[config.mk]
export PLATFORM = ihp-sg13g2
export DESIGN_NAME = term_writer
export DESIGN_NICKNAME = d
export VERILOG_FILES = /design/src/rtl/ksm_term_pkg.sv /design/src/rtl/term_writer.sv
export SDC_FILE = /design/constraint.sdc
export NUM_CORES = 1
export LEC_CHECK = 0
export BUFFER_PORTS_ARGS = -buffer_cell sg13g2_buf_2
export CAP_MARGIN = 20
export CORE_MARGIN = 20
export CORE_UTILIZATION = 54
export CTS_CLUSTER_DIAMETER = 50
export DETAILED_ROUTE_END_ITERATION = 8
export PLACE_DENSITY = 0.77
export SLEW_MARGIN = 10
export SYNTH_ARGS = -nofsm -noshare
export SYNTH_HDL_FRONTEND = slang
export SYNTH_SLANG_ARGS = --single-unit
[constraint.sdc]
create_clock -name wb_clk_i -period 1.6 [get_ports wb_clk_i]
set_input_delay 0.16 -clock wb_clk_i [delete_from_list [all_inputs] [get_ports wb_clk_i]]
set_output_delay 0.16 -clock wb_clk_i [all_outputs]
set_load 0.005 [all_outputs]
[src/rtl/ksm_term_pkg.sv]
// Shared constants, state encoding and code classification for the text-mode terminal writer.
package ksm_term_pkg;

  localparam int unsigned COLS      = 80;
  localparam int unsigned ROWS      = 25;
  localparam int unsigned FIRST_ROW = 1;
  localparam logic [15:0] BLANK     = 16'h2020;

  localparam logic [6:0] COL_LAST  = 7'(COLS - 1);
  localparam logic [4:0] ROW_FIRST = 5'(FIRST_ROW);
  localparam logic [4:0] ROW_LAST  = 5'(ROWS - 1);

  // Word indices: row 1 starts at word 40, the last text row at word 960.
  localparam logic [9:0] W_TEXT0     = 10'(FIRST_ROW * COLS / 2);
  localparam logic [9:0] W_COPY_LAST = 10'((ROWS - 1) * COLS / 2 - 1);
  localparam logic [9:0] W_END       = 10'(ROWS * COLS / 2 - 1);

  localparam logic [7:0] CH_BS = 8'h08;
  localparam logic [7:0] CH_LF = 8'h0A;
  localparam logic [7:0] CH_FF = 8'h0C;
  localparam logic [7:0] CH_CR = 8'h0D;

  typedef enum logic [2:0] {
    ST_IDLE = 3'd0,
    ST_WRCH = 3'd1,
    ST_CPRD = 3'd2,
    ST_CPWR = 3'd3,
    ST_FILL = 3'd4
  } state_t;

  function automatic logic is_ctrl(input logic [7:0] c);
    return (c == CH_BS) || (c == CH_LF) || (c == CH_FF) || (c == CH_CR);
  endfunction

endpackage

[src/rtl/term_writer.sv]
// Character stream to 80x25 video RAM writer with scroll and clear, as a wishbone master.
//
// state | meaning
// IDLE  | waiting for a character; in_ready high
// WRCH  | writing one glyph at the cursor
// CPRD  | scroll: reading the word one row below
// CPWR  | scroll: writing that word one row up
// FILL  | blanking words (bottom row after scroll, or whole text area on FF)
//
// Every bus state has two phases: r_cyc=1 holds the access until ack,
// r_cyc=0 is the mandatory idle cycle in which the next step is chosen.
module term_writer
  import ksm_term_pkg::*;
#(
  parameter logic [15:0] VRAM_BASE = 16'o0
) (
  input  logic        wb_clk_i,
  input  logic        wb_rst_n_i,
  input  logic [7:0]  in_data,
  input  logic        in_valid,
  output logic        in_ready,
  output logic [15:0] wb_adr_o,
  output logic [15:0] wb_dat_o,
  input  logic [15:0] wb_dat_i,
  output logic        wb_cyc_o,
  output logic        wb_stb_o,
  output logic        wb_we_o,
  output logic [1:0]  wb_sel_o,
  input  logic        wb_ack_i,
  output logic [10:0] cursor,
  output logic        cursor_on
);

  state_t      r_state, w_state_nxt;
  logic        r_cyc, w_cyc_nxt;
  logic [6:0]  r_col;
  logic [4:0]  r_row;
  logic [9:0]  r_word;
  logic [15:0] r_rdata;
  logic [7:0]  r_char;
  logic        r_wrap_scroll;
  logic        r_ff;
  logic        w_ack;
  logic [9:0]  w_src;
  logic [10:0] w_cursor;

  assign w_ack    = r_cyc & wb_ack_i;
  assign w_src    = r_word + W_TEXT0;
  assign w_cursor = {r_row, 6'b0} + {2'b0, r_row, 4'b0} + {4'b0, r_col};
  assign cursor   = w_cursor;
  assign in_ready = (r_state == ST_IDLE);
  assign cursor_on = (r_state == ST_IDLE) || (r_state == ST_WRCH);

  // State and bus-phase register.
  always_ff @(posedge wb_clk_i or negedge wb_rst_n_i) begin
    if (!wb_rst_n_i) begin
      r_state <= ST_IDLE;
      r_cyc   <= 1'b0;
    end else begin
      r_state <= w_state_nxt;
      r_cyc   <= w_cyc_nxt;
    end
  end

  // Next state: start access on entry, drop it after ack, advance in the idle phase.
  always_comb begin
    w_state_nxt = r_state;
    w_cyc_nxt   = r_cyc;
    case (r_state)
      ST_IDLE: begin
        if (in_valid) begin
          if (!is_ctrl(in_data)) begin
            w_state_nxt = ST_WRCH;
            w_cyc_nxt   = 1'b1;
          end else if ((in_data == CH_LF) && (r_row == ROW_LAST)) begin
            w_state_nxt = ST_CPRD;
            w_cyc_nxt   = 1'b1;
          end else if (in_data == CH_FF) begin
            w_state_nxt = ST_FILL;
            w_cyc_nxt   = 1'b1;
          end
        end
      end
      ST_WRCH: begin
        if (r_cyc) begin
          if (wb_ack_i) w_cyc_nxt = 1'b0;
        end else if (r_wrap_scroll) begin
          w_state_nxt = ST_CPRD;
          w_cyc_nxt   = 1'b1;
        end else begin
          w_state_nxt = ST_IDLE;
        end
      end
      ST_CPRD: begin
        if (r_cyc) begin
          if (wb_ack_i) w_cyc_nxt = 1'b0;
        end else begin
          w_state_nxt = ST_CPWR;
          w_cyc_nxt   = 1'b1;
        end
      end
      ST_CPWR: begin
        if (r_cyc) begin
          if (wb_ack_i) w_cyc_nxt = 1'b0;
        end else begin
          w_state_nxt = (r_word == W_COPY_LAST) ? ST_FILL : ST_CPRD;
          w_cyc_nxt   = 1'b1;
        end
      end
      ST_FILL: begin
        if (r_cyc) begin
          if (wb_ack_i) w_cyc_nxt = 1'b0;
        end else if (r_word == W_END) begin
          w_state_nxt = ST_IDLE;
        end else begin
          w_cyc_nxt = 1'b1;
        end
      end
      default: begin
        w_state_nxt = ST_IDLE;
        w_cyc_nxt   = 1'b0;
      end
    endcase
  end

  // Cursor, word counter and data latches.
  always_ff @(posedge wb_clk_i or negedge wb_rst_n_i) begin
    if (!wb_rst_n_i) begin
      r_col         <= 7'd0;
      r_row         <= ROW_FIRST;
      r_word        <= 10'd0;
      r_rdata       <= 16'd0;
      r_char        <= 8'd0;
      r_wrap_scroll <= 1'b0;
      r_ff          <= 1'b0;
    end else begin
      case (r_state)
        ST_IDLE: begin
          if (in_valid) begin
            r_char <= in_data;
            case (in_data)
              CH_BS: if (r_col != 7'd0) r_col <= r_col - 7'd1;
              CH_CR: r_col <= 7'd0;
              CH_LF: begin
                if (r_row != ROW_LAST) r_row <= r_row + 5'd1;
                else r_word <= W_TEXT0;
              end
              CH_FF: begin
                r_word <= W_TEXT0;
                r_ff   <= 1'b1;
              end
              default: ;
            endcase
          end
        end
        ST_WRCH: begin
          if (w_ack) begin
            if (r_col == COL_LAST) begin
              r_col <= 7'd0;
              if (r_row != ROW_LAST) r_row <= r_row + 5'd1;
              else r_wrap_scroll <= 1'b1;
            end else begin
              r_col <= r_col + 7'd1;
            end
          end else if (!r_cyc && r_wrap_scroll) begin
            r_wrap_scroll <= 1'b0;
            r_word        <= W_TEXT0;
          end
        end
        ST_CPRD: if (w_ack) r_rdata <= wb_dat_i;
        ST_CPWR: if (!r_cyc) r_word <= r_word + 10'd1;
        ST_FILL: begin
          if (!r_cyc) begin
            if (r_word == W_END) begin
              r_word <= 10'd0;
              if (r_ff) begin
                r_ff  <= 1'b0;
                r_col <= 7'd0;
                r_row <= ROW_FIRST;
              end
            end else begin
              r_word <= r_word + 10'd1;
            end
          end
        end
        default: ;
      endcase
    end
  end

  // Bus outputs, forced to zero outside an active access.
  always_comb begin
    wb_cyc_o = 1'b0;
    wb_stb_o = 1'b0;
    wb_we_o  = 1'b0;
    wb_sel_o = 2'b00;
    wb_adr_o = 16'd0;
    wb_dat_o = 16'd0;
    if (r_cyc) begin
      wb_cyc_o = 1'b1;
      wb_stb_o = 1'b1;
      case (r_state)
        ST_WRCH: begin
          wb_we_o  = 1'b1;
          wb_adr_o = VRAM_BASE + {5'b0, w_cursor};
          wb_dat_o = {r_char, r_char};
          wb_sel_o = w_cursor[0] ? 2'b10 : 2'b01;
        end
        ST_CPRD: begin
          wb_adr_o = VRAM_BASE + {5'b0, w_src, 1'b0};
          wb_sel_o = 2'b11;
        end
        ST_CPWR: begin
          wb_we_o  = 1'b1;
          wb_adr_o = VRAM_BASE + {5'b0, r_word, 1'b0};
          wb_dat_o = r_rdata;
          wb_sel_o = 2'b11;
        end
        ST_FILL: begin
          wb_we_o  = 1'b1;
          wb_adr_o = VRAM_BASE + {5'b0, r_word, 1'b0};
          wb_dat_o = BLANK;
          wb_sel_o = 2'b11;
        end
        default: ;
      endcase
    end
  end

endmodule

==> impl_metrics.env, run 1 <==
export IMPL_synthesis_area_mm2=0.00754
export IMPL_drtIter0Drc=305
export IMPL_yosysUniqueCellTypes=37
export IMPL_dpl_hpwl_um=13300
export IMPL_maxSlewHeadroom_pct=87.8
export IMPL_cts_hold_buf=0
export IMPL_grt_pass1_wl_um=25700
export IMPL_vias_per_cell=6.36
export IMPL_overflow=0
export IMPL_cpPeakStageDelay_ns=0.21
export IMPL_synth_top_area_share_pct=33.8
export IMPL_yosys_top_cells_area="dfrbpq_1 (34%), a21oi_1 (7.2%), o21ai_1 (6.7%), nand2_1 (5.5%), nor2_1 (5.4%)"
export IMPL_whs_ns=0.113
export IMPL_place_area_mm2=0.00801
export IMPL_dr_pass1_iters=4
export IMPL_die_h_um=158
export IMPL_crit_arrival_ns=1.48
export IMPL_cp_max_fo=5
export IMPL_coreArea_mm2=0.0133
export IMPL_placementRows=30
export IMPL_tapCellCount=0
export IMPL_yosys_warnings=1
export IMPL_drv_fanout=0
export IMPL_fp_dieArea_mm2=0.0250
export IMPL_top_layer_used="Metal5"
export IMPL_grt_pass1_vias=3977
export IMPL_clock_root_buffer="buf_4"
export IMPL_route_metal4_wl_um=847
export IMPL_setup_slack_ns=-0.0441
export IMPL_synth_sequential_area_ratio_pct=33.8
export IMPL_violations="negative setup slack"
export IMPL_whs_path_depth=2
export IMPL_fin_crit_ns=1.64
export IMPL_fin_setup_tns_ns=-0.0582
export IMPL_hold_viol_final=0
export IMPL_antenna_found_initial=0
export IMPL_cts_tree="done"
export IMPL_crit_type="register to primary output"
export IMPL_layout_drive_gt1_share_pct=21.1
export IMPL_max_freq_mhz=608
export IMPL_worst_pin_slew_ns=0.307
export IMPL_vdd_drop_max_mv=16.1
export IMPL_rsz0062_at_grt="yes"
export IMPL_drt_total_wl_um=16900
export IMPL_portBuffers=72
export IMPL_setup_viol_count_final=3
export IMPL_yosysTopAreaCell="dfrbpq_1"
export IMPL_seq_area_mm2=0.00256
export IMPL_start_kind="register"
export IMPL_syn2layout_area_growth_pct=12.3
export IMPL_ys_seq_elements=52
export IMPL_final_period_utilization_pct=103
export IMPL_p_total_mw=6.03
export IMPL_synth_cells=556
export IMPL_diodes=0
export IMPL_rr_worst_depth=9
export IMPL_status="finished, violations left"
export IMPL_slew_viol_final=0
export IMPL_htree_levels=3
export IMPL_io_pins=78
export IMPL_fin_skew_ns=0.00975
export IMPL_dr_wl_metal3_um=6800
export IMPL_grt_use_total_pct=9.00
export IMPL_leakagePower_nw=344
export IMPL_worst_hold_path_type="input pin to register"
export IMPL_end_kind="primary output"
export IMPL_drc_errors=0
export IMPL_ant_nets=0
export IMPL_maxCapViolCount=0
export IMPL_cts_max_path_buffers=2
export IMPL_worstPathRequired_ns=1.44
export IMPL_grt_max_degree=9
export IMPL_ys_flop_type="dfrbpq_1"
export IMPL_clock_latency_ns=0.24
export IMPL_power_density_mw_per_mm2=712
export IMPL_start_util_pct=56.5
export IMPL_final_area_mm2=0.00847
export IMPL_gp_congestion=0.498
export IMPL_via_count=4279
export IMPL_cts_buffers_inserted=9
export IMPL_clkTransAtPathRegs_ns=0.06
export IMPL_fp_dieW_um=158
export IMPL_cts_num_sinks=52
export IMPL_fillers=727
export IMPL_critPathSlowestCell="dfrbpq_2"
export IMPL_syn_avg_cell_area_um2=13.6
export IMPL_route_layer_metal2_wl_um=9250
export IMPL_multi_input_area_mm2=0.00423
export IMPL_wl_per_cell_um=25.1
export IMPL_crit_chain="xor2_1 > nor4_2 > o21ai_1 > buf_2 > nor2b_1 > a22oi_1 > o21ai_1 > a21oi_1 > buf_2"
export IMPL_layout_nets=699
==> cell type report <==
cell class,count,area share (%)
Multi-Input combinational cell,421,49.9
Sequential cell,52,30.2
Timing Repair Buffer,165,16.5
Clock buffer,9,1.54
Inverter,17,1.09
Tie cell,5,0.428
Clock inverter,4,0.257
==> state kept, by name, summed over array words and instances, names as in the netlist <==
register,cells
r_ff,1
r_rdata,16
r_wrap_scroll,1
r_row,5
r_word,10
r_char,8
r_state,3
r_cyc,1
r_col,7
==> Yosys cell counts (3+ instances only) <==
cell type,n
or2_1,6
nand2b_1,20
o21ai_1,56
nor2_1,56
buf_2,14
dfrbpq_1,52
xnor2_1,15
buf_4,7
and2_1,15
buf_1,33
and4_1,3
nand3_1,17
a21o_1,6
a22oi_1,17
nor2b_1,15
or3_1,3
mux2_1,22
nor4_1,7
or4_1,3
buf_8,10
nor3_1,11
nand2_2,3
a21oi_1,60
nand2_1,57
nand4_1,9
a221oi_1,5
inv_1,17
nand3b_1,5
==> worst paths after layout <==
check / from / endpoint / slack (ns)
setup reg to reg: r_row[2]$_DFFE_PN0P_ / r_word[4]$_DFFE_PN0P_ / 0.10
max in group asynchronous: wb_rst_n_i / r_word[2]$_DFFE_PN0P_ / 0.94
hold reg to reg: r_state[2]$_DFFE_PN0P_ / r_state[0]$_DFFE_PN0P_ / 0.30
setup / recovery: r_col[6]$_DFFE_PN0P_ / wb_adr_o[8] / -0.04
hold / removal: wb_dat_i[11] / r_rdata[11]$_DFFE_PN0P_ / 0.11
min in group asynchronous: wb_rst_n_i / r_rdata[6]$_DFFE_PN0P_ / 0.17
==> critical path, delay by kind of cell, from the launching register on <==
kind                   cells  cell delay (ns)
AND/OR/NAND/NOR            2             0.21
AO/OA/AOI/OAI              4             0.40
buffers and inverters      2             0.23
XOR/XNOR                   1             0.19
flip-flops                 1             0.21
==> per-stage QoR <==
stage,util (%),setup slack [ns],std cells
after floorplan,-,0.227,560
after global placement,60.1,0.104,640
after detailed placement,60.1,0.0709,640
after CTS,62.2,-0.0438,664
after global routing,63.5,-0.167,673
final,63.5,-0.0441,673
==> cell families after synthesis <==
group	after synthesis	share of synthesized area [%]
AO/OA/AOI/OAI	145	18.6
XOR/XNOR	17	3.27
buffers and inverters	82	11.2
flip-flops	52	33.8
multiplexers	23	5.80
other	1	0.0963
AND/OR/NAND/NOR	236	27.3
==> report_power, final <==
group	switching, mW	internal, mW
logic	1.77	1.37
clock network	0.300	0.216
registers	0.189	2.19
==> layout by cell type (no fill, tap or decap), types with 3 or more instances in the layout <==
| cell | Yosys | layout |
|---|---|---|
| or2_1 | 6 | 6 |
| nand3b_1 | 5 | 5 |
| dfrbpq_1 | 52 | 44 |
| tielo | 1 | 5 |
| dfrbpq_2 | 0 | 8 |
| and2_1 | 15 | 14 |
| nand2_1 | 57 | 54 |
| nand2b_1 | 20 | 20 |
| a22oi_1 | 17 | 17 |
| nor2_1 | 56 | 50 |
| a21oi_1 | 60 | 57 |
| a21o_1 | 6 | 6 |
| nand2_2 | 3 | 6 |
| a21oi_2 | 1 | 4 |
| buf_2 | 14 | 92 |
| or3_1 | 3 | 3 |
| or4_1 | 3 | 3 |
| inv_1 | 17 | 21 |
| nor2_2 | 2 | 8 |
| nor2b_1 | 15 | 9 |
| buf_1 | 33 | 68 |
| xnor2_1 | 15 | 15 |
| nand4_1 | 9 | 9 |
| mux2_1 | 22 | 22 |
| nor2b_2 | 0 | 6 |
| nor4_1 | 7 | 6 |
| nor3_1 | 11 | 11 |
| and4_1 | 3 | 3 |
| a221oi_1 | 5 | 5 |
| buf_4 | 7 | 14 |
| o21ai_1 | 56 | 56 |
| nand3_1 | 17 | 17 |
==> layer usage <==
| layer | vias to the layer above | global-route usage [%] |
|---|---|---|
| Metal3 | 168 | 13.0 |
| Metal1 | 2168 | - |
| Metal2 | 1939 | 24.1 |
| Metal5 | - | 0 |
| Metal4 | 4 | 0.148 |
==> repair_timing <==
action,CTS,global route
setup buffers,11,11
gates resized for setup,17,33
setup endpoints to repair,7,37
pin swaps,9,16
(Power assumes the default switching activity.)
==> run 2: changes to the inputs <==
--- a/config.mk
+++ b/config.mk
@@ -11,6 +11,7 @@
 export CORE_UTILIZATION = 54
 export CTS_CLUSTER_DIAMETER = 50
 export DETAILED_ROUTE_END_ITERATION = 8
+export GPL_ROUTABILITY_DRIVEN = 0
 export PLACE_DENSITY = 0.77
 export SLEW_MARGIN = 10
 export SYNTH_ARGS = -nofsm -noshare
==> constraint.sdc (replaced) <==
create_clock -name wb_clk_i -period 1.8 [get_ports wb_clk_i]
set_input_delay 0.18 -clock wb_clk_i [delete_from_list [all_inputs] [get_ports wb_clk_i]]
set_output_delay 0.18 -clock wb_clk_i [all_outputs]
set_load 0.005 [all_outputs]
==> impl_metrics.env, run 2 (same netlist as run 1, synthesis figures left out) <==
export IMPL_dr_pass1_iters=5
export IMPL_ant_nets=0
export IMPL_fillers=738
export IMPL_slew_viol_final=0
export IMPL_fin_crit_ns=1.69
export IMPL_vdd_drop_max_mv=8.41
export IMPL_dpl_hpwl_um=13500
export IMPL_whs_ns=0.131
export IMPL_overflow=0
export IMPL_drt_total_wl_um=16600
export IMPL_max_freq_mhz=592
export IMPL_drv_fanout=0
export IMPL_busiest_layer="Metal2"
export IMPL_power_density_mw_per_mm2=626
export IMPL_grt_use_total_pct=8.95
export IMPL_drc_errors=0
export IMPL_maxCapViolCount=0
export IMPL_diodes=0
export IMPL_wl_per_cell_um=25.7
export IMPL_fp_dieArea_mm2=0.0250
export IMPL_die_h_um=158
export IMPL_grt_pass1_wl_um=25800
export IMPL_clock_root_buffer="buf_4"
export IMPL_seq_power_share_pct=41.5
export IMPL_layout_drive_gt1_share_pct=17.1
export IMPL_worst_hold_path_type="input pin to register"
export IMPL_fin_skew_ns=0.0122
export IMPL_placementRows=30
export IMPL_fin_setup_tns_ns=0
export IMPL_final_period_utilization_pct=93.9
export IMPL_use_metal4_pct=0
export IMPL_grt_max_degree=9
export IMPL_pwr_share_comb_pct=49.7
export IMPL_worst_pin_slew_ns=0.379
export IMPL_hold_viol_final=0
export IMPL_start_kind="register"
export IMPL_vias_per_cell=6.44
export IMPL_crit_type="register to primary output"
export IMPL_drtIter0Drc=266
export IMPL_clock_latency_ns=0.24
export IMPL_cts_buffers_inserted=9
export IMPL_clkTransAtPathRegs_ns=0.05
export IMPL_coreArea_mm2=0.0133
export IMPL_power_switching_mw=1.92
export IMPL_mostFrequentLayoutCell="buf_2"
export IMPL_cell_internal_pwr_mw=3.22
export IMPL_rsz0062_at_grt="yes"
export IMPL_largest_reg_flops=16
export IMPL_setup_viol_count_final=0
export IMPL_swShare_pct=37.4
export IMPL_fp_dieW_um=158
export IMPL_largest_registers="r_rdata x16, r_word x10, r_char x8"
export IMPL_top_register="r_rdata"
export IMPL_io_pins=78
export IMPL_htree_levels=3
export IMPL_cts_tree="done"
export IMPL_layout_nets=674
export IMPL_leakagePower_nw=359
export IMPL_mostFrequentLayoutCells="buf_2 (80), buf_1 (58), nand2_1 (57), a21oi_1 (57), o21ai_1 (56)"
export IMPL_antenna_found_initial=0
export IMPL_maxSlewHeadroom_pct=84.9
export IMPL_start_util_pct=56.5
export IMPL_worstPathRequired_ns=1.62
export IMPL_grt_pass1_vias=4026
export IMPL_syn2layout_area_growth_pct=8.74
export IMPL_via_count=4172
export IMPL_status="finished, final reports clean"
export IMPL_tapCellCount=0
export IMPL_gr_usage_metal3_pct=13.5
export IMPL_cts_max_path_buffers=2
export IMPL_p_clk_share_pct=8.8
export IMPL_grt_metal2_usage_pct=23.5
export IMPL_cp_max_fo=5
export IMPL_crit_arrival_ns=1.51
export IMPL_end_kind="primary output"
export IMPL_cts_num_sinks=52
export IMPL_portBuffers=72
==> run 2: worst max-delay path, cell delays in order (launching register included) <==
cell      delay [ns]
dfrbpq_2        0.22
xor2_1          0.11
buf_2           0.11
nor2b_1         0.09
o21ai_1         0.18
buf_1           0.12
nor2_1          0.03
o21ai_1         0.10
nand4_1         0.11
a21oi_1         0.11
buf_2           0.10
==> run 2: worst paths after layout <==
kind                                        from                      to  slack, ns  depth (start not counted)
setup / recovery            r_col[6]$_DFFE_PN0P_             wb_adr_o[8]       0.11                         10
hold / removal                       wb_dat_i[4]  r_rdata[4]$_DFFE_PN0P_       0.13                          2
setup reg to reg           r_word[8]$_DFFE_PN0P_    r_col[2]$_DFFE_PN0P_       0.14                          8
hold reg to reg            r_char[2]$_DFFE_PN0P_   r_char[2]$_DFFE_PN0P_       0.29                          2
max in group asynchronous             wb_rst_n_i   r_char[4]$_DFFE_PN0P_       1.10                          3
min in group asynchronous             wb_rst_n_i    r_row[0]$_DFFE_PN1P_       0.34                          2
==> run 2: final cells by class <==
type | instances | area, um^2 | share of cell area, %
multi-input combinational | 421 | 4190 | 51.1
sequential | 52 | 2550 | 31.2
timing repair buffer | 140 | 1180 | 14.3
clock buffer | 9 | 131 | 1.59
inverter | 17 | 92.5 | 1.13
tie | 5 | 36.3 | 0.443
clock inverter | 4 | 21.8 | 0.266
==> run 2: power groups by stage <==
stage	clock network, mW	registers [mW]	logic [mW]
floorplan	0	2.03	1.74
global placement	0	2.14	2.38
detailed placement	0	2.15	2.44
CTS	0.463	2.13	2.45
global route	0.500	2.16	2.82
finish	0.454	2.13	2.55
==> run 2: what timing repair did <==
item	CTS	global route
gates cloned	0	0
hold buffers	0	0
endpoints found under the setup margin	1	11
pin swaps	1	5
resized for setup	2	18
setup buffers	2	8
==> run 2: routing by layer <==
layer,up-vias,routed length [um]
Metal1,2107,-
Metal2,1910,8880
Metal5,-,0
Metal3,155,6980
Metal4,0,789
==> run 2: through the flow <==
step                utilization [%]  area, um^2  power [mW]  setup WS (ns)  instances
global placement               59.2        7900        4.51          0.266        625
global route                   61.5        8200        5.48        -0.0131        648
detailed placement             59.2        7900        4.58          0.199        625
floorplan                         -        7570        3.77          0.427        560
CTS                            60.5        8070        5.04         0.0233        640
finish                         61.5        8200        5.13          0.110        648
==> run 3: changes to the inputs <==
--- a/config.mk
+++ b/config.mk
@@ -6,13 +6,15 @@
 export NUM_CORES = 1
 export LEC_CHECK = 0
 export BUFFER_PORTS_ARGS = -buffer_cell sg13g2_buf_2
-export CAP_MARGIN = 20
+export CAP_MARGIN = 5
+export CELL_PAD_IN_SITES_DETAIL_PLACEMENT = 1
+export CELL_PAD_IN_SITES_GLOBAL_PLACEMENT = 1
 export CORE_MARGIN = 20
-export CORE_UTILIZATION = 54
+export CORE_UTILIZATION = 45
 export CTS_CLUSTER_DIAMETER = 50
 export DETAILED_ROUTE_END_ITERATION = 8
 export GPL_ROUTABILITY_DRIVEN = 0
-export PLACE_DENSITY = 0.77
+export PLACE_DENSITY_LB_ADDON = 0.1
 export SLEW_MARGIN = 10
 export SYNTH_ARGS = -nofsm -noshare
 export SYNTH_HDL_FRONTEND = slang
==> impl_metrics.env, run 3 (same netlist as run 1, synthesis figures left out) <==
export IMPL_status="finished, final reports clean"
export IMPL_diodes=0
export IMPL_multi_input_area_mm2=0.00420
export IMPL_maxSlewHeadroom_pct=86.1
export IMPL_grt_use_total_pct=8.63
export IMPL_die_h_um=169
export IMPL_wl_per_cell_um=28.2
export IMPL_dr_pass1_iters=4
export IMPL_drc_errors=0
export IMPL_rr_worst_depth=7
export IMPL_placed_cells=632
export IMPL_fin_crit_ns=1.70
export IMPL_grt_max_degree=9
export IMPL_cts_tree="done"
export IMPL_worst_hold_path_type="input pin to register"
export IMPL_syn2layout_area_growth_pct=10.1
export IMPL_portBuffers=72
export IMPL_via_count=4171
export IMPL_route_metal4_wl_um=562
export IMPL_setup_viol_count_final=0
export IMPL_cts_buffers_inserted=9
export IMPL_reg2reg_from="r_word[2]$_DFFE_PN0P_"
export IMPL_fp_dieW_um=169
export IMPL_top_register="r_rdata"
export IMPL_cp_buffers_inverters=2
export IMPL_largest_registers="r_rdata x16, r_word x10, r_char x8"
export IMPL_cpPeakStageDelay_ns=0.23
export IMPL_vdd_drop_max_mv=9.46
export IMPL_vias_per_cell=6.36
export IMPL_rrSetupSlack_ns=0.18
export IMPL_start_kind="register"
export IMPL_instances_no_fill=656
export IMPL_worstReg2RegEnd="r_row[1]$_DFFE_PN0P_"
export IMPL_crit_arrival_ns=1.52
export IMPL_layout_nets=682
export IMPL_maxCapViolCount=0
export IMPL_fillers=1174
export IMPL_dr_wl_metal3_um=7950
export IMPL_seq_area_mm2=0.00256
export IMPL_overflow=0
export IMPL_whs_ns=0.131
export IMPL_ant_nets=0
export IMPL_dpl_worst_slack_ns=0.198
export IMPL_worstPathRequired_ns=1.62
export IMPL_hold_end="r_rdata[3]$_DFFE_PN0P_"
export IMPL_dpl_hpwl_um=15000
export IMPL_htree_levels=3
export IMPL_cts_hold_buf=0
export IMPL_fin_skew_ns=0.0134
export IMPL_coreArea_mm2=0.0161
export IMPL_worst_pin_slew_ns=0.349
export IMPL_placementRows=33
export IMPL_cts_num_sinks=52
export IMPL_critPathTopFamily="simple AND/OR/NAND/NOR gates"
export IMPL_clock_root_buffer="buf_4"
export IMPL_fp_dieArea_mm2=0.0287
export IMPL_end_kind="primary output"
export IMPL_mostFrequentLayoutCell="buf_2"
export IMPL_mostFrequentLayoutCells="buf_2 (83), buf_1 (62), nand2_1 (57), a21oi_1 (57), o21ai_1 (56)"
export IMPL_clkTransAtPathRegs_ns=0.05
export IMPL_layout_drive_gt1_share_pct=18.8
export IMPL_io_pins=78
export IMPL_drtIter0Drc=166
export IMPL_critPathLaunch="r_col[5]$_DFFE_PN0P_"
export IMPL_power_density_mw_per_mm2=631
export IMPL_place_area_mm2=0.00795
export IMPL_hold_start="wb_dat_i[3]"
export IMPL_leakagePower_nw=461
export IMPL_worst_path_most_repeated_cell="o21ai_1"
export IMPL_cts_max_path_buffers=2
export IMPL_clock_latency_ns=0.24
export IMPL_hold_viol_final=0
export IMPL_crit_type="register to primary output"
export IMPL_slew_viol_final=0
export IMPL_drv_fanout=0
export IMPL_largest_reg_flops=16
export IMPL_start_util_pct=46.8
export IMPL_whs_path_depth=2
export IMPL_route_layer_metal2_wl_um=10000
export IMPL_final_period_utilization_pct=94.5
export IMPL_grt_pass1_vias=4254
export IMPL_final_util_pct=51.5
export IMPL_max_freq_mhz=588
export IMPL_setup_slack_ns=0.0998
export IMPL_grt_pass1_wl_um=28600
export IMPL_cp_max_fo=8
export IMPL_critPathSlowestCell="dfrbpq_2"
export IMPL_final_area_mm2=0.00830
export IMPL_drt_total_wl_um=18500
export IMPL_tapCellCount=0
export IMPL_crit_chain="buf_4 > a21oi_2 > nor4_2 > o21ai_1 > nor2b_2 > o21ai_1 > nand4_1 > a21oi_1 > buf_2"
export IMPL_antenna_found_initial=0
-- run 3: where the power goes --
group / switching [mW] / total, mW / internal (mW)
sequential: 0.192 / 2.14 / 1.95
combinational: 1.52 / 2.63 / 1.11
clock: 0.277 / 0.469 / 0.192
-- run 3: worst max path at each step --
stage,to,slack [ns],depth (start not counted)
after floorplan,r_row[1]$_DFFE_PN0P_,0.43,9
after detailed placement,wb_adr_o[8],0.20,9
final,wb_adr_o[8],0.1,9
after global routing,wb_adr_o[8],-0.03,9
after CTS,wb_adr_o[7],0.0001,8
after global placement,r_col[5]$_DFFE_PN0P_,0.26,8
-- run 3: stage by stage --
step           total power, mW  TNS, ns
2_1_floorplan             3.77        0
6_report                  5.24        0
3_3_place_gp              4.58        0
5_1_grt                   5.63  -0.0320
3_5_place_dp              4.66        0
4_1_cts                   5.16        0
-- run 3: per-layer routing --
metal   global-route usage, %  share of wire (%)
Metal2                   22.6                 54
Metal3                   13.1                 43
Metal4                      0                3.0
Metal5                      0                  0
-- run 3: final cells by class --
type | instances | share of cell area, %
inverters | 17 | 1.11
flip-flops and latches | 52 | 30.9
clock buffers | 9 | 1.57
repair buffers | 148 | 15.1
tie cells | 5 | 0.437
multi-input cells | 421 | 50.6
clock inverters | 4 | 0.262
-- run 3: timing repair --
action,4_1_cts,5_1_grt
setup endpoints to repair,2,15
resized for setup,2,32
setup buffers,2,9
cloned,0,0
pin swaps,2,7
